--- src/rtl/alu_add_seq_pkg.sv ---
// Shared constants, FSM state type and carry-lookahead helpers for alu_add_seq.
// Optional subtract support is enabled by defining ALU_ADD_SEQ_SUB_EN.
package alu_add_seq_pkg;

    localparam int SLICE_W   = 16;
    localparam int BEATS_MIN = 2;
    localparam int BEATS_MAX = 8;

    typedef enum logic [1:0] {
        ST_IDLE = 2'd0,
        ST_RUN  = 2'd1,
        ST_DONE = 2'd2
    } state_t;

    // Group generate/propagate of four (g, p) pairs, returned as {G, P}.
    function automatic logic [1:0] group_gp(input logic [3:0] g, input logic [3:0] p);
        logic w_gg;
        w_gg = g[3]
             | (p[3] & g[2])
             | (p[3] & p[2] & g[1])
             | (p[3] & p[2] & p[1] & g[0]);
        return {w_gg, &p};
    endfunction

    // Carries into positions 0..3 of a four-wide lookahead block.
    function automatic logic [3:0] group_carries(input logic [3:0] g, input logic [3:0] p,
                                                 input logic ci);
        logic [3:0] c;
        c[0] = ci;
        c[1] = g[0] | (p[0] & ci);
        c[2] = g[1] | (p[1] & g[0]) | (p[1] & p[0] & ci);
        c[3] = g[2] | (p[2] & g[1]) | (p[2] & p[1] & g[0]) | (p[2] & p[1] & p[0] & ci);
        return c;
    endfunction

endpackage

--- src/rtl/alu_add_seq_cla16.sv ---
// 16-bit two-level carry-lookahead adder with group generate/propagate outputs.
// Module name cla_add16 is the shared adder reused by other blocks.
module cla_add16
    import alu_add_seq_pkg::*;
(
    input  logic [15:0] i_a,
    input  logic [15:0] i_b,
    input  logic        i_ci,
    output logic [15:0] o_s,
    output logic        o_g,
    output logic        o_p
);

    logic [15:0] w_g;
    logic [15:0] w_p;
    logic [15:0] w_c;
    logic [3:0]  w_grp_g;
    logic [3:0]  w_grp_p;
    logic [3:0]  w_grp_c;

    assign w_g = i_a & i_b;
    assign w_p = i_a ^ i_b;

    for (genvar n = 0; n < 4; n++) begin : g_nibble
        assign {w_grp_g[n], w_grp_p[n]} = group_gp(w_g[4*n +: 4], w_p[4*n +: 4]);
        assign w_c[4*n +: 4]            = group_carries(w_g[4*n +: 4], w_p[4*n +: 4], w_grp_c[n]);
    end

    // The second lookahead level reuses the same carry equations over the nibble groups.
    assign w_grp_c    = group_carries(w_grp_g, w_grp_p, i_ci);
    assign {o_g, o_p} = group_gp(w_grp_g, w_grp_p);
    assign o_s        = w_p ^ w_c;

endmodule

--- src/rtl/alu_add_seq.sv ---
// Multi-beat add/subtract: one shared 16-bit CLA processes one slice per cycle.
// Define ALU_ADD_SEQ_SUB_EN to honour req_sub; otherwise every operation is an add.
module alu_add_seq
    import alu_add_seq_pkg::*;
#(
    parameter int BEATS = 4
) (
    input  logic                     clk,
    input  logic                     reset,
    input  logic                     req_valid,
    output logic                     req_ready,
    input  logic [SLICE_W*BEATS-1:0] req_a,
    input  logic [SLICE_W*BEATS-1:0] req_b,
    input  logic                     req_ci,
    input  logic                     req_sub,
    output logic                     rsp_valid,
    input  logic                     rsp_ready,
    output logic [SLICE_W*BEATS-1:0] rsp_s,
    output logic                     rsp_co,
    output logic                     rsp_v,
    output logic                     busy
);

    localparam int            W      = SLICE_W * BEATS;
    localparam int            KW     = $clog2(BEATS);
    localparam logic [KW-1:0] K_LAST = KW'(BEATS - 1);

    if (BEATS < BEATS_MIN || BEATS > BEATS_MAX) begin : g_beats_range
        $error("alu_add_seq: BEATS must lie in 2..8");
    end

    state_t                         r_state;
    logic [KW-1:0]                  r_k;
    logic                           r_c;
    logic                           r_co;
    logic                           r_v;
    logic                           r_req_ready;
    logic                           r_rsp_valid;
    logic                           r_busy;
    logic [BEATS-1:0][SLICE_W-1:0]  r_a;
    logic [BEATS-1:0][SLICE_W-1:0]  r_b;
    logic [BEATS-1:0][SLICE_W-1:0]  r_s;

    logic                           w_sub;
    logic                           w_c_init;
    logic                           w_accept;
    logic [W-1:0]                   w_b_prime;
    logic [SLICE_W-1:0]             w_a_slice;
    logic [SLICE_W-1:0]             w_b_slice;
    logic [SLICE_W-1:0]             w_sum;
    logic                           w_g;
    logic                           w_p;
    logic                           w_c_next;
    logic                           w_ovf;

`ifdef ALU_ADD_SEQ_SUB_EN
    assign w_sub = req_sub;
`else
    logic w_unused_sub;
    assign w_unused_sub = req_sub;
    assign w_sub        = 1'b0;
`endif

    // Subtract is A + ~B + 1, so the carry-in is forced high and req_ci drops out.
    assign w_b_prime = w_sub ? ~req_b : req_b;
    assign w_c_init  = w_sub | req_ci;
    assign w_accept  = req_valid && (r_state == ST_IDLE);

    assign w_a_slice = r_a[r_k];
    assign w_b_slice = r_b[r_k];

    cla_add16 u_cla (
        .i_a  (w_a_slice),
        .i_b  (w_b_slice),
        .i_ci (r_c),
        .o_s  (w_sum),
        .o_g  (w_g),
        .o_p  (w_p)
    );

    assign w_c_next = w_g | (w_p & r_c);
    // Only meaningful on the last beat, where the slice holds the operand sign bits.
    assign w_ovf    = (w_a_slice[SLICE_W-1] == w_b_slice[SLICE_W-1]) &&
                      (w_sum[SLICE_W-1] != w_a_slice[SLICE_W-1]);

    // NOTE: operand registers are not reset; they are always reloaded on accept
    // before they are read, so a reset would only add fan-out.
    always_ff @(posedge clk) begin
        if (w_accept) begin
            r_a <= req_a;
            r_b <= w_b_prime;
        end
    end

    // NOTE: all state below uses non-blocking assignments so every register samples
    // pre-edge values, independent of statement order.
    always_ff @(posedge clk) begin
        if (reset) begin
            r_state     <= ST_IDLE;
            r_k         <= '0;
            r_c         <= 1'b0;
            r_s         <= '0;
            r_co        <= 1'b0;
            r_v         <= 1'b0;
            r_req_ready <= 1'b1;
            r_rsp_valid <= 1'b0;
            r_busy      <= 1'b0;
        end else begin
            case (r_state)
                ST_IDLE: begin
                    if (req_valid) begin
                        r_k         <= '0;
                        r_c         <= w_c_init;
                        r_state     <= ST_RUN;
                        r_req_ready <= 1'b0;
                        r_busy      <= 1'b1;
                    end
                end
                ST_RUN: begin
                    r_s[r_k] <= w_sum;
                    r_c      <= w_c_next;
                    r_k      <= r_k + 1'b1;
                    if (r_k == K_LAST) begin
                        r_state     <= ST_DONE;
                        r_rsp_valid <= 1'b1;
                        r_co        <= w_c_next;
                        r_v         <= w_ovf;
                    end
                end
                ST_DONE: begin
                    if (rsp_ready) begin
                        r_state     <= ST_IDLE;
                        r_rsp_valid <= 1'b0;
                        r_busy      <= 1'b0;
                        r_req_ready <= 1'b1;
                    end
                end
                default: begin
                    r_state     <= ST_IDLE;
                    r_rsp_valid <= 1'b0;
                    r_busy      <= 1'b0;
                    r_req_ready <= 1'b1;
                end
            endcase
        end
    end

    assign req_ready = r_req_ready;
    assign rsp_valid = r_rsp_valid;
    assign busy      = r_busy;
    assign rsp_s     = r_s;
    assign rsp_co    = r_co;
    assign rsp_v     = r_v;

endmodule

--- config.mk ---
export PLATFORM = ihp-sg13g2
export DESIGN_NAME = alu_add_seq
export DESIGN_NICKNAME = d
export VERILOG_FILES = /design/src/rtl/alu_add_seq_pkg.sv /design/src/rtl/alu_add_seq_cla16.sv /design/src/rtl/alu_add_seq.sv
export SDC_FILE = /design/constraint.sdc
export NUM_CORES = 1
export LEC_CHECK = 0
export BUFFER_PORTS_ARGS = -buffer_cell sg13g2_buf_2
export CAP_MARGIN = 20
export CORE_MARGIN = 17
export CORE_UTILIZATION = 60
export CTS_CLUSTER_DIAMETER = 60
export DETAILED_ROUTE_END_ITERATION = 10
export PLACE_DENSITY_LB_ADDON = 0.05
export RECOVER_POWER = 25
export SLEW_MARGIN = 10
export SYNTH_ARGS = -nofsm -noshare
export SYNTH_HDL_FRONTEND = slang
export SYNTH_SLANG_ARGS = --single-unit
--- constraint.sdc ---
create_clock -name clk -period 5.5 [get_ports clk]
set_input_delay 1.1 -clock clk [delete_from_list [all_inputs] [get_ports clk]]
set_output_delay 1.1 -clock clk [all_outputs]
set_load 0.005 [all_outputs]
Word-level counts from Yosys, hierarchy flattened
Cells that the tools add are included.
W data, S select, Z words.
Word-level totals
  flip-flop bits (word level): 202
  bits of input ports: 134
  word-level logic and storage cells: 191
Operators by class
  $add $sub $neg: 1
  magnitude comparators: 2
  equal/unequal tests: 8
  mux-type cells: 23
  bitwise logic cells: 122
  reductions and logical operators: 15
Operators by type and width (count)
  $and A1 B1 Y1: 71
  $bmux W16 S2: 2
  $bwmux W64: 1
  $mux W16: 3
  $or A1 B1 Y1: 46
  $demux W16 S2: 1
  $xor A16 B16 Y16: 2
  $and A16 B16 Y16: 1
  $reduce_and A16 Y1: 1
  $reduce_and A4 Y1: 4
  $pmux W1 S3: 3
  $reduce_and A3 Y1: 3
  $mux W2: 4
  $mux W1: 6
  $ne A2 B2 Y1 const B: 3
  $pmux W2 S3: 1
  $eq A2 B2 Y1 const B: 2
  $pmux W2 S2: 1
  $reduce_and A2 Y1: 2
  $logic_and A1 B1 Y1: 3
  $lt A2 B3 Y1 const B: 1
  $add A2 B1 Y2 const B: 1
  $eq A2 B1 Y1 const B: 1
  $ge A2 B1 Y1 const B: 1
  6 further kinds: 7

Longest topological paths before layout
Gate-level depths: netlist of the first run.
  depth in word-level cells: 16
  depth in mapped cells: 13
  mapped depth without buffers: 10

Cells and area by module
From an unflattened synthesis of the first run, not the netlist that was laid out.
Unflattened totals
  cell total of the unflattened synthesis: 820
  area, all modules: 18054.9 sq um
By module, submodules not included
  alu_add_seq: instances 1, cells each 654, area an instance 16287.8 sq um, sequential area each 9895.7 sq um
  cla_add16: instances 1, cells each 166, area an instance 1767.2 sq um, sequential area each 0.0 sq um

Worst setup path before layout of the first run
OpenSTA, ideal clock, no wires.
  kind: input port to flip-flop
  start: in req_valid
  end: reg r_a[0] (netlist name)
  arrival: 1.886 ns
  setup slack: 3.492 ns
  stages: 5
  buffers on the path: 2
  cell sequence: nand2_1 nor2_1 buf_1 buf_1 mux2_1
On the way
  word-level cells in the longest chain between the ends: 1
Ends and longest elaborated chain
  from (decl): line alu_add_seq.sv:10  | input logic req_valid,
  $logic_and A1 B1 Y1: line alu_add_seq.sv:67  | assign w_accept = req_valid && (r_state == ST_IDLE);
  to (signal assigned): line alu_add_seq.sv:90  | r_a <= req_a;
  to (decl): line alu_add_seq.sv:40  | logic [BEATS-1:0][SLICE_W-1:0] r_a;
No other way between the ends.
A chain may end at the register's enable or synchronous reset.

Worst setup path in the final report of the first run
  start: reg r_k[0]
  end: reg r_s (netlist bit rsp_s[59])
On the way
  word-level cells in the longest chain between the ends: 14
  elaborated cells between the ends (all ways): 44
  classes of those cells: order compare (2); mux (7); bitwise (32); reduce/logical (3)
Ends and longest elaborated chain
  from (decl): line alu_add_seq.sv:33  | logic [KW-1:0] r_k;
  from (signal assigned): line alu_add_seq.sv:122  | r_k <= r_k + 1'b1;
  $bmux W16 S2, on equally long branches: line alu_add_seq.sv:69, alu_add_seq.sv:70
  $mux W16, on equally long branches: line alu_add_seq.sv:69, alu_add_seq.sv:70
  $xor A16 B16 Y16 / $and A16 B16 Y16 (equally long branches): line alu_add_seq_cla16.sv:22, alu_add_seq_cla16.sv:21
  $and A1 B1 Y1, on equally long branches: line alu_add_seq_pkg.sv:19, alu_add_seq_pkg.sv:20, alu_add_seq_pkg.sv:21
  $or A1 B1 Y1 (tied with other cells): line alu_add_seq_pkg.sv:19  | | (p[3] & g[2])
  $or A1 B1 Y1 / $and A1 B1 Y1 (equally long branches): line alu_add_seq_pkg.sv:20, alu_add_seq_pkg.sv:21
  $or A1 B1 Y1: line alu_add_seq_pkg.sv:21  | | (p[3] & p[2] & p[1] & g[0]);
  $and A1 B1 Y1: line alu_add_seq_pkg.sv:31  | c[2] = g[1] | (p[1] & g[0]) | (p[1] & p[0] & ci);
  $or A1 B1 Y1 (2 in a row): line alu_add_seq_pkg.sv:31
  $and A1 B1 Y1: line alu_add_seq_pkg.sv:32  | c[3] = g[2] | (p[2] & g[1]) | (p[2] & p[1] & g[0]) | (p[2] & p[1] & p[0] & ci);
  $or A1 B1 Y1: line alu_add_seq_pkg.sv:32
  $xor A16 B16 Y16: line alu_add_seq_cla16.sv:32  | assign o_s = w_p ^ w_c;
  $bwmux W64 *: line alu_add_seq.sv:120  | r_s[r_k] <= w_sum;
  to (signal, indexed assignment): line alu_add_seq.sv:120
  to (decl): line alu_add_seq.sv:42  | logic [BEATS-1:0][SLICE_W-1:0] r_s;
Mark *: on every way between the ends. The rest lies on a longest branch, timed or not. The select of a mux whose other input is x is not followed.

==> summary.md, run 1 <==
| Metric | Value |
|---|---|
| Synth-to-layout area growth | 26.7% |
| Ratio of cells with drive above 1 in the final layout | 14.8% |
| Register cell area after layout | 0.00990 sq mm |
| Nets | 1356 |
| Fmax | 335 MHz |
| Cts-stage hold buffer count | 0 |
| Taps Inserted | 0 |
| Post-synthesis sequential area ratio | 57.6% |
| Fin cells | 1225 |
| Area contributors post-synth | dfrbpq_1 58%, mux2_1 14%, mux4_1 7.1% |
| Gr ovfl total | 0 |
| WP data required | 5660 ps |
| Sw Share | 19.0% |
| CTS tree | built |
| Reg power frac | 55.2% |
| Fin. Hold Viols | 0 |
| Leak | 543 nW |
| CP Max Fanout | 8 |
| Largest net degree at the start of global routing | 9 |
| Wire per inst | 25.8 um |
| Cts repair resizes | 0 |
| DR vias/cell | 5.33 |
| Power per cell area | 186 mW/mm^2 |
| Slowest CP cell | buf_1 |
| DRT Pass-1 Iters | 4 |
| Sink Count | 202 |
| Synthesis Warnings | 1 |
| Die Height | 203 um |
| Post-CTS Setup Bufs | 0 |
| Crit Path Category | reg -> reg |
| Global-route wire length before repair | 48500 um |
| Register bit total from synthesis | 202 |
| Routed Antenna Nets | 0 |
| Cell count after synthesis | 779 |
| Tot GR Track Use | 10.1% |
| Setup crit start kind | flip-flop |
| CP arrival | 3140 ps |
| Post-synth top cells | 202 x dfrbpq_1, 129 x mux2_1, 115 x nand2_1 |
| Yosys top cell area share | 57.6% |
| Multi-input gate area | 0.00675 sq mm |
| Synth area leader | dfrbpq_1 |
| First DRT Iteration DRCs | 236 |
| Clock share of power | 31.1% |
| Count leader, synth | dfrbpq_1 |
| Port Buf Inserts | 201 |
| VDD IR max | 2.15 mV |
| Initial Utilization | 61.2% |
| Place WS | 2510 ps |
| Antenna Cells | 0 |
| Vias | 6534 |
| Worst-path clk slew | 30 ps |
| Max Slew Vio Count | 0 |
| Initial antenna violation count | 0 |
| WHS | 284 ps |
| Switch Pwr | 0.772 mW |
| Hold Path Origin | rsp_s[27] |
| CP cell instances | buf_1, buf_1, mux4_1, a21oi_1, nor3_1, a21o_1, nand3_1, a221oi_1, nor2_1, a21oi_1, xnor2_1, o21ai_1 |
| Setup crit end kind | flip-flop |
| # DRC | 0 |
| Post-synth cell types | 31 |
| Main flop type after synthesis | dfrbpq_1 |
| Longest Clk Path Bufs | 3 |
| Max-fanout violation count | 0 |
| RSZ-0062 raised after global routing | no |
| CTS Root Cell | buf_8 |
| Combinational share of power | 13.7% |
| Vias in the first global route | 7037 |
| Hold Path Class | reg -> reg |
| Fin crit share | 54.3% |
| Ports | 203 |
| Post-route setup slack | 2520 ps |
| Final setup viols | 0 |
| Die ar. | 0.0413 sq mm |
| Status | finished, final reports clean |
| TNS Setup | 0 ps |
| Max-cap violations | 0 |
| Synthesized area per cell | 22.1 sq um |
| DP Cell Count | 1188 |
| Row count | 44 |
| Max incr delay on CP | 430 ps |
| Clk_skew | 3.70 ps |
| Gpl congestion | 0.579 |
| Total routed wirelength | 31600 um |
| Internal | 3.29 mW |
| DPL Wire Length | 25600 um |
| # fillers | 1142 |
| CTS buffer count | 32 |
| Slew @ Worst Pin | 419 ps |
| Worst slew margin | 83.3% |
| Crit. Startpoint | r_k[0] |
| FF-to-FF Start | r_k[0] |
| Clock latency on the worst-skew pair | 290 ps |
| Post-layout min period | 2990 ps |
| Post-layout total power | 4.06 mW |
| Die Width | 203 um |
| Mapped cell area | 0.0172 sq mm |
| Total core area | 0.0281 sq mm |
| H-tree levels | 2 |
per-layer routing:
metal / GRT usage [%] / wire, um / vias to the layer above
Metal1: - / - / 3620
Metal2: 24.5 / 16600 / 2845
Metal3: 16.8 / 14400 / 69
Metal4: 0.0537 / 530 / 0
Metal5: 0 / 0 / -
power by group through the flow:
stage | clock, mW | combinational [mW] | sequential, mW
floorplan | 0 | 0.403 | 2.23
global placement | 0 | 0.546 | 2.25
detailed placement | 0 | 0.560 | 2.26
CTS | 1.27 | 0.564 | 2.24
global route | 1.32 | 0.617 | 2.26
finish | 1.26 | 0.556 | 2.24
state kept, by name, summed over array words and instances (netlist names):
signal / count
req_ready: 1
rsp_v: 1
r_b: 64
r_state: 2
r_k: 2
busy: 1
rsp_valid: 1
rsp_s: 64
r_c: 1
r_a: 64
rsp_co: 1
cells by family after synthesis:
kind of cell	Yosys count	share of synthesized area, %
AOI/OAI and AO/OA	104	5.86
xor gates and xnor gates	31	2.62
buffers and inverters	62	3.12
DFF	202	57.6
muxes	161	20.7
other	1	0.0422
and+or+nand+nor	218	10.1
cell type report:
class,instances,share of cell area [%]
Sequential cell,202,45.4
Multi-Input combinational cell,514,31.0
Timing Repair Buffer,256,9.71
Tie cell,202,6.73
Clock buffer,35,6.69
Inverter,14,0.350
Clock inverter,2,0.0833
worst max-delay path: cells and delay by family, from the launching register on:
family                    cells  cell delay, ps
AOI/OAI and AO/OA             5             690
xor gates and xnor gates      1             300
buffers and inverters         2             790
DFF                           1             240
muxes                         1             350
and+or+nand+nor               3             470
layout by cell type (no fill, tap or decap):
cell type	n
or2_1	9
mux2_1	129
nor3_1	15
o21ai_1	23
nor4_2	1
nor4_1	1
and2_1	8
inv_1	14
buf_8	6
xor2_1	8
nor2_1	40
buf_2	141
a221oi_1	7
xnor2_1	23
nand2_1	115
nand2b_1	5
and3_1	4
nand3_1	15
inv_4	1
dfrbpq_1	202
a21o_1	4
nor2b_1	3
tiehi	202
a22oi_1	3
a21oi_1	66
a21oi_2	1
nand3b_1	1
mux4_1	32
buf_1	115
inv_2	1
nor2b_2	1
buf_16	29
path summary, 6_finish.rpt:
path	endpoint	cells past startpoint	slack [ps]
max	rsp_s[59]	12	2520
min	rsp_s[27]	2	280
max reg2reg	rsp_s[59]	12	2520
min reg2reg	rsp_s[27]	2	280
per-stage QoR:
step / utilization (%) / instance area [sq um]
2_1_floorplan: - / 18600
4_1_cts: 77.9 / 21900
3_5_place_dp: 72.6 / 20400
5_1_grt: 77.5 / 21800
6_report: 77.5 / 21800
3_3_place_gp: 72.6 / 20400
Power figures use the tool's default switching activity.
==> inputs of run 2 (changes only) <==
- CORE_UTILIZATION: 60 -> 50
- clock period: 5.5 -> 2.4 ns (I/O delays scaled with it)
==> summary.md, run 2 (synthesized netlist as in run 1, its figures left out) <==
| Metric | Value |
|---|---|
| R2R setup slack | 220 ps (was 2520 ps) |
| DPL Wire Length | 26000 um (was 25600 um) |
| DRT Metal2 WL | 16500 um (was 16600 um) |
| Die ar. | 0.0481 sq mm (was 0.0413 sq mm) |
| Fin. Hold Viols | 0 (unchanged) |
| Tot GR Track Use | 8.98% (was 10.1%) |
| Die Width | 219 um (was 203 um) |
| Initial Utilization | 51.3% (was 61.2%) |
| Row count | 48 (was 44) |
| Cts-stage hold buffer count | 0 (unchanged) |
| CTS tree | built (unchanged) |
| Max Slew Vio Count | 0 (unchanged) |
| Register cell area after layout | 0.00990 sq mm (unchanged) |
| TNS Setup | 0 ps (unchanged) |
| Clk_skew | 6.43 ps (was 3.70 ps) |
| CP arrival | 2330 ps (was 3140 ps) |
| Multi-input gate area | 0.00675 sq mm (unchanged) |
| Max-cap violations | 0 (unchanged) |
| Fin area | 0.0223 sq mm (was 0.0218 sq mm) |
| DRT Pass-1 Iters | 4 (unchanged) |
| Metal3 GRT Util | 15.4% (was 16.8%) |
| Ports | 203 (unchanged) |
| CTS Root Cell | buf_8 (unchanged) |
| Antenna Cells | 0 (unchanged) |
| VDD IR max | 4.70 mV (was 2.15 mV) |
| Power per cell area | 445 mW/mm^2 (was 186 mW/mm^2) |
| Worst-path clk slew | 20 ps (was 30 ps) |
| GRT busiest layer | Metal2 (unchanged) |
| Leak | 854 nW (was 543 nW) |
| GR Util Metal2 | 21.0% (was 24.5%) |
| Post-layout total power | 9.93 mW (was 4.06 mW) |
| # fillers | 1602 (was 1142) |
| Clock latency on the worst-skew pair | 290 ps (about the same) |
| Slew @ Worst Pin | 322 ps (was 419 ps) |
| Total routed wirelength | 32200 um (was 31600 um) |
| # DRC | 0 (unchanged) |
| CP Max Fanout | 8 (unchanged) |
| Metal4 GRT Util | 0.0183% (was 0.0537%) |
| Setup crit start kind | flip-flop (unchanged) |
| Die Height | 219 um (was 203 um) |
| DR vias/cell | 5.23 (was 5.33) |
| Post-layout min period | 2180 ps (was 2990 ps) |
| Max-fanout violation count | 0 (unchanged) |
| Taps Inserted | 0 (unchanged) |
| Final setup viols | 0 (unchanged) |
| Vias in the first global route | 7198 (was 7037) |
| Sink Count | 202 (unchanged) |
| Hold Path Class | reg -> reg (unchanged) |
| Gpl congestion | 0.538 (was 0.579) |
| CTS buffer count | 38 (was 32) |
| Global-route wire length before repair | 49800 um (was 48500 um) |
| Port Buf Inserts | 201 (unchanged) |
| Metal4 wire length | 141 um (was 530 um) |
| WL Metal3 | 15600 um (was 14400 um) |
| Routed Antenna Nets | 0 (unchanged) |
| Vias | 6548 (was 6534) |
| RSZ-0062 raised after global routing | no (unchanged) |
| Longest Clk Path Bufs | 3 (unchanged) |
| H-tree levels | 3 (was 2) |
| Initial antenna violation count | 0 (unchanged) |
| Status | finished, final reports clean (unchanged) |
| Crit Path Category | reg -> reg (unchanged) |
| Gr ovfl total | 0 (unchanged) |
| WHS | 290 ps (was 284 ps) |
| Wire per inst | 25.7 um (was 25.8 um) |
| Total core area | 0.0335 sq mm (was 0.0281 sq mm) |
| Fmax | 459 MHz (was 335 MHz) |
| Largest net degree at the start of global routing | 9 (unchanged) |
| Setup crit end kind | flip-flop (unchanged) |
| Nets | 1377 (was 1356) |
| First DRT Iteration DRCs | 233 (was 236) |
| Fin crit share | 90.9% (was 54.3%) |
| Ratio of cells with drive above 1 in the final layout | 15.6% (was 14.8%) |
| Dpl cell area | 0.0205 sq mm (was 0.0204 sq mm) |
| WP data required | 2550 ps (was 5660 ps) |
| Worst slew margin | 87.1% (was 83.3%) |
| Most frequent cells in the layout | 202 x dfrbpq_1, 202 x tiehi, 142 x buf_2 (was 202 x dfrbpq_1, 202 x tiehi, 141 x buf_2) |
| Synth-to-layout area growth | 29.7% (was 26.7%) |
==> run 2: cell types whose count changed in the layout (fill, tap and decap cells not counted), moves of 3 or more <==
cell | previous run | this run
buf_16 | 29 | 35
inv_1 | 14 | 17
buf_8 | 6 | 10
buf_4 | 0 | 3
buf_1 | 115 | 126
==> run 2: metal layers <==
| layer | vias up | part of all wire [%] |
|---|---|---|
| Metal1 | 3658 | - |
| Metal2 | 2842 | 51 |
| Metal3 | 48 | 48 |
| Metal4 | 0 | 0.44 |
| Metal5 | - | 0 |
==> run 2: path summary, 6_finish.rpt <==
kind             start        end  depth (start not counted)
max reg2reg     r_k[0]  rsp_s[58]                         11
min          rsp_s[43]  rsp_s[43]                          2
min reg2reg  rsp_s[43]  rsp_s[43]                          2
max             r_k[0]  rsp_s[58]                         11
==> run 2: timing repair <==
action,4_1_cts,5_1_grt
resized for setup,0,1
setup buffers,0,2
endpoints found under the setup margin,0,18
==> run 2: through the flow <==
| stage | cells | util (%) | setup WS (ps) |
|---|---|---|---|
| 6_report | 1253 | 66.5 | 219 |
| 5_1_grt | 1253 | 66.5 | 44.3 |
| 4_1_cts | 1251 | 66.8 | 59.4 |
| 3_5_place_dp | 1201 | 61.2 | 73.9 |
| 3_3_place_gp | 1201 | 61.2 | 115 |
| 2_1_floorplan | 980 | - | 591 |
==> run 2: cell type report <==
type	count	area share (%)
repair buffers	271	10.1
flip-flops and latches	202	44.4
clock inverters	5	0.138
inverters	14	0.342
multi-input cells	514	30.3
tie cells	202	6.58
clock buffers	45	8.18
==> run 2: where the power goes <==
| group | total (mW) | switching (mW) | internal (mW) |
|---|---|---|---|
| sequential | 5.14 | 0.132 | 5.00 |
| combinational | 1.28 | 0.671 | 0.607 |
| clock | 3.51 | 1.09 | 2.42 |
==> run 2: worst max-delay path, stage by stage, from the launching register on <==
cell and delay, ps:
dfrbpq_1 270, buf_4 230, mux4_1 340, xnor2_1 160, nor4_2 170, nand3_1 110, buf_4 100, a221oi_1 140
nor2_1 90, xnor2_1 230, nor2_1 90, nor3_1 110
==> inputs of run 3 (changes only) <==
- CORE_UTILIZATION: 50 -> 51
- SYNTH_HIERARCHICAL: unset -> 1
==> summary.md, run 3 <==
| Metric | Value |
|---|---|
| Slowest CP cell | mux4_1 (unchanged) |
| # DRC | 0 (unchanged) |
| Fin. Hold Viols | 0 (unchanged) |
| Register bit total from synthesis | 202 (unchanged) |
| Gpl congestion | 0.534 (was 0.538) |
| Main flop type after synthesis | dfrbpq_1 (unchanged) |
| WHS Path Cells | 2 (unchanged) |
| CTS buffer count | 32 (was 38) |
| Total routed wirelength | 35000 um (was 32200 um) |
| CP arrival | 2470 ps (was 2330 ps) |
| Wire per inst | 26.2 um (was 25.7 um) |
| GR Util Metal2 | 22.4% (was 21.0%) |
| # fillers | 1711 (was 1602) |
| Max-fanout violation count | 0 (unchanged) |
| Combinational share of power | 18.4% (was 12.9%) |
| Sink Count | 202 (unchanged) |
| Post-layout total power | 9.84 mW (was 9.93 mW) |
| Nets | 1466 (was 1377) |
| Status | finished, final reports clean (unchanged) |
| Clk_skew | 8.73 ps (was 6.43 ps) |
| Gr ovfl total | 0 (unchanged) |
| TNS Setup | 0 ps (unchanged) |
| WP data required | 2570 ps (was 2550 ps) |
| Global-route wire length before repair | 52500 um (was 49800 um) |
| Final setup viols | 0 (unchanged) |
| Synthesis Warnings | 4 (was 1) |
| Delay-heaviest family, CP | compound AO/OA/AOI/OAI gates (was simple AND/OR/NAND/NOR gates) |
| Post-layout min period | 2290 ps (was 2180 ps) |
| Crit Path Category | reg -> reg (unchanged) |
| CP cell instances | buf_8, mux4_1, buf_1, a221oi_1, a221oi_1, a21o_2, a221oi_1, buf_2, buf_1, o21ai_1, o21ai_1, xnor2_1, mux4_1, nand2_1, a21oi_1 (was buf_4, mux4_1, xnor2_1, nor4_2, nand3_1, buf_4, a221oi_1, nor2_1, xnor2_1, nor2_1, nor3_1) |
| CTS Root Cell | buf_8 (unchanged) |
| Initial Utilization | 51.9% (was 51.3%) |
| Fmax | 436 MHz (was 459 MHz) |
| Worst path most repeated cell | a221oi_1 |
| First DRT Iteration DRCs | 282 (was 233) |
| Metal4 GRT Util | 0% (was 0.0183%) |
| Row count | 49 (was 48) |
| WP depth | 15 (was 11) |
| Hold Path Class | reg -> reg (unchanged) |
| Commonest non-fill, non-tap cell in the layout | tiehi |
| Power per cell area | 425 mW/mm^2 (was 445 mW/mm^2) |
| Synth area leader | dfrbpq_1 (unchanged) |
| Setup crit start kind | flip-flop (unchanged) |
| Antenna Cells | 0 (unchanged) |
| Slew @ Worst Pin | 548 ps (was 322 ps) |
| Synthesized area per cell | 22.0 sq um (was 22.1 sq um) |
| Tot GR Track Use | 9.23% (was 8.98%) |
| Vias in the first global route | 7678 (was 7198) |
| Die ar. | 0.0494 sq mm (was 0.0481 sq mm) |
| Place WS | -20.5 ps (was 73.9 ps) |
| Area contributors post-synth | dfrbpq_1 55%, mux2_1 13%, mux4_1 7.0% (was dfrbpq_1 58%, mux2_1 14%, mux4_1 7.1%) |
| Count leader, synth | dfrbpq_1 (unchanged) |
| Internal | 7.79 mW (was 8.04 mW) |
| Initial antenna violation count | 0 (unchanged) |
| H-tree levels | 2 (was 3) |
| WHS | 294 ps (was 290 ps) |
| Vias | 7091 (was 6548) |
| CP Max Fanout | 5 (was 8) |
| DPL Wire Length | 28200 um (was 26000 um) |
| Fin cells | 1337 (was 1253) |
| Max incr delay on CP | 290 ps (was 340 ps) |
| DR vias/cell | 5.30 (was 5.23) |
| Worst slew margin | 78.2% (was 87.1%) |
| Total core area | 0.0348 sq mm (was 0.0335 sq mm) |
| Fin crit share | 95.6% (was 90.9%) |
| Port Buf Inserts | 201 (unchanged) |
| WP buf/inv | 4 (was 2) |
| Post-synth cell types | 38 (was 31) |
| Die Width | 222 um (was 219 um) |
| R2R depth | 15 (was 11) |
| Cell count after synthesis | 820 (was 779) |
| Fin area | 0.0231 sq mm (was 0.0223 sq mm) |
| Switch Pwr | 2.05 mW (was 1.89 mW) |
| Mapped cell area | 0.0181 sq mm (was 0.0172 sq mm) |
| Most frequent cells in the layout | 202 x tiehi, 201 x dfrbpq_1, 163 x buf_1 (was 202 x dfrbpq_1, 202 x tiehi, 142 x buf_2) |
| Clock share of power | 29.4% (was 35.4%) |
| Post-synth top cells | 202 x dfrbpq_1, 130 x mux2_1, 119 x nand2_1 (was 202 x dfrbpq_1, 129 x mux2_1, 115 x nand2_1) |
| Taps Inserted | 0 (unchanged) |
| Clock latency on the worst-skew pair | 300 ps (was 290 ps) |
| Die Height | 222 um (was 219 um) |
| Post-route setup slack | 105 ps (was 219 ps) |
| Post-synthesis sequential area ratio | 54.8% (was 57.6%) |
| DRT Pass-1 Iters | 4 (unchanged) |
| GRT busiest layer | Metal2 (unchanged) |
| Worst-path clk slew | 30 ps (was 20 ps) |
| Sw Share | 20.9% (was 19.1%) |
| Reg power frac | 52.2% (was 51.7%) |
| VDD IR max | 10.4 mV (was 4.70 mV) |
| DP Cell Count | 1272 (was 1201) |
| Dpl cell area | 0.0215 sq mm (was 0.0205 sq mm) |
| Ratio of cells with drive above 1 in the final layout | 17.7% (was 15.6%) |
| Multi-input gate area | 0.00736 sq mm (was 0.00675 sq mm) |
| Max-cap violations | 0 (unchanged) |
| Synth-to-layout area growth | 28.2% (was 29.7%) |
| Largest net degree at the start of global routing | 9 (unchanged) |
| Max Slew Vio Count | 0 (unchanged) |
| Ports | 203 (unchanged) |
| Leak | 867 nW (was 854 nW) |
| Register cell area after layout | 0.00990 sq mm (about the same) |
| Setup crit end kind | flip-flop (unchanged) |
| Fin util | 66.6% (was 66.5%) |
| Metal3 GRT Util | 15.3% (was 15.4%) |
| CTS tree | built (unchanged) |
| Yosys top cell area share | 54.8% (was 57.6%) |
| Routed Antenna Nets | 0 (unchanged) |
| Longest Clk Path Bufs | 3 (unchanged) |
| Cts-stage hold buffer count | 0 (unchanged) |
[run 3: cell count changes in the layout (fill, tap and decap cells not counted), sizes merged, moves of 3 or more]
cell and delta:
buf +44, nand2 +14, nand2b +14, a21oi +12, xnor2 -11, xor2 +10
a21o +9, nor2 -9, nand3 -5, nand4 +4, nor3 -3, nor4 +3
[run 3: path summary, 6_finish.rpt]
path	from	to	slack (ps)
max	r_k[1]	rsp_v	110
min	rsp_s[21]	rsp_s[21]	290
max reg2reg	r_k[1]	rsp_v	110
min reg2reg	rsp_s[21]	rsp_s[21]	290
[run 3: what timing repair did]
item,4_1_cts,5_1_grt
cloned,0,0
setup buffers,0,26
setup endpoints to repair,7,38
gates resized for setup,1,14
pin swaps,0,11
[run 3: worst reg2reg max path: cells and delay by family, from the launching register on]
| family | cells | stage delay, ps |
|---|---|---|
| compound gates | 7 | 700 |
| buf+inv | 4 | 430 |
| flops | 1 | 220 |
| simple gates | 1 | 40 |
| mux | 2 | 570 |
| xor+xnor | 1 | 200 |
[run 3: final cells by class]
class | count | share of cell area, %
Tie cell | 202 | 6.33
Clock inverter | 5 | 0.149
Sequential cell | 202 | 42.8
Timing Repair Buffer | 326 | 12.4
Clock buffer | 34 | 6.19
Inverter | 12 | 0.321
Multi-Input combinational cell | 556 | 31.8
[run 3: logic make-up after synthesis]
family	share of synthesized area [%]
simple gates	11.3
flops	54.8
mux	20.0
compound gates	6.97
buf+inv	4.46
xor+xnor	2.41
other cells	0.0402
[run 3: per-layer routing]
layer,vias to the layer above,share of wire [%],wire [um]
Metal4,0,1.8,629
Metal1,3916,-,-
Metal3,65,45,15800
Metal5,-,0,0
Metal2,3110,53,18600
[run 3: power groups by stage]
stage          combinational, mW  clock [mW]  sequential [mW]
2_1_floorplan               1.11           0             5.13
3_3_place_gp                1.71           0             5.18
3_5_place_dp                1.73           0             5.18
4_1_cts                     1.74        2.92             5.15
5_1_grt                     1.99        3.05             5.18
6_report                    1.81        2.89             5.14
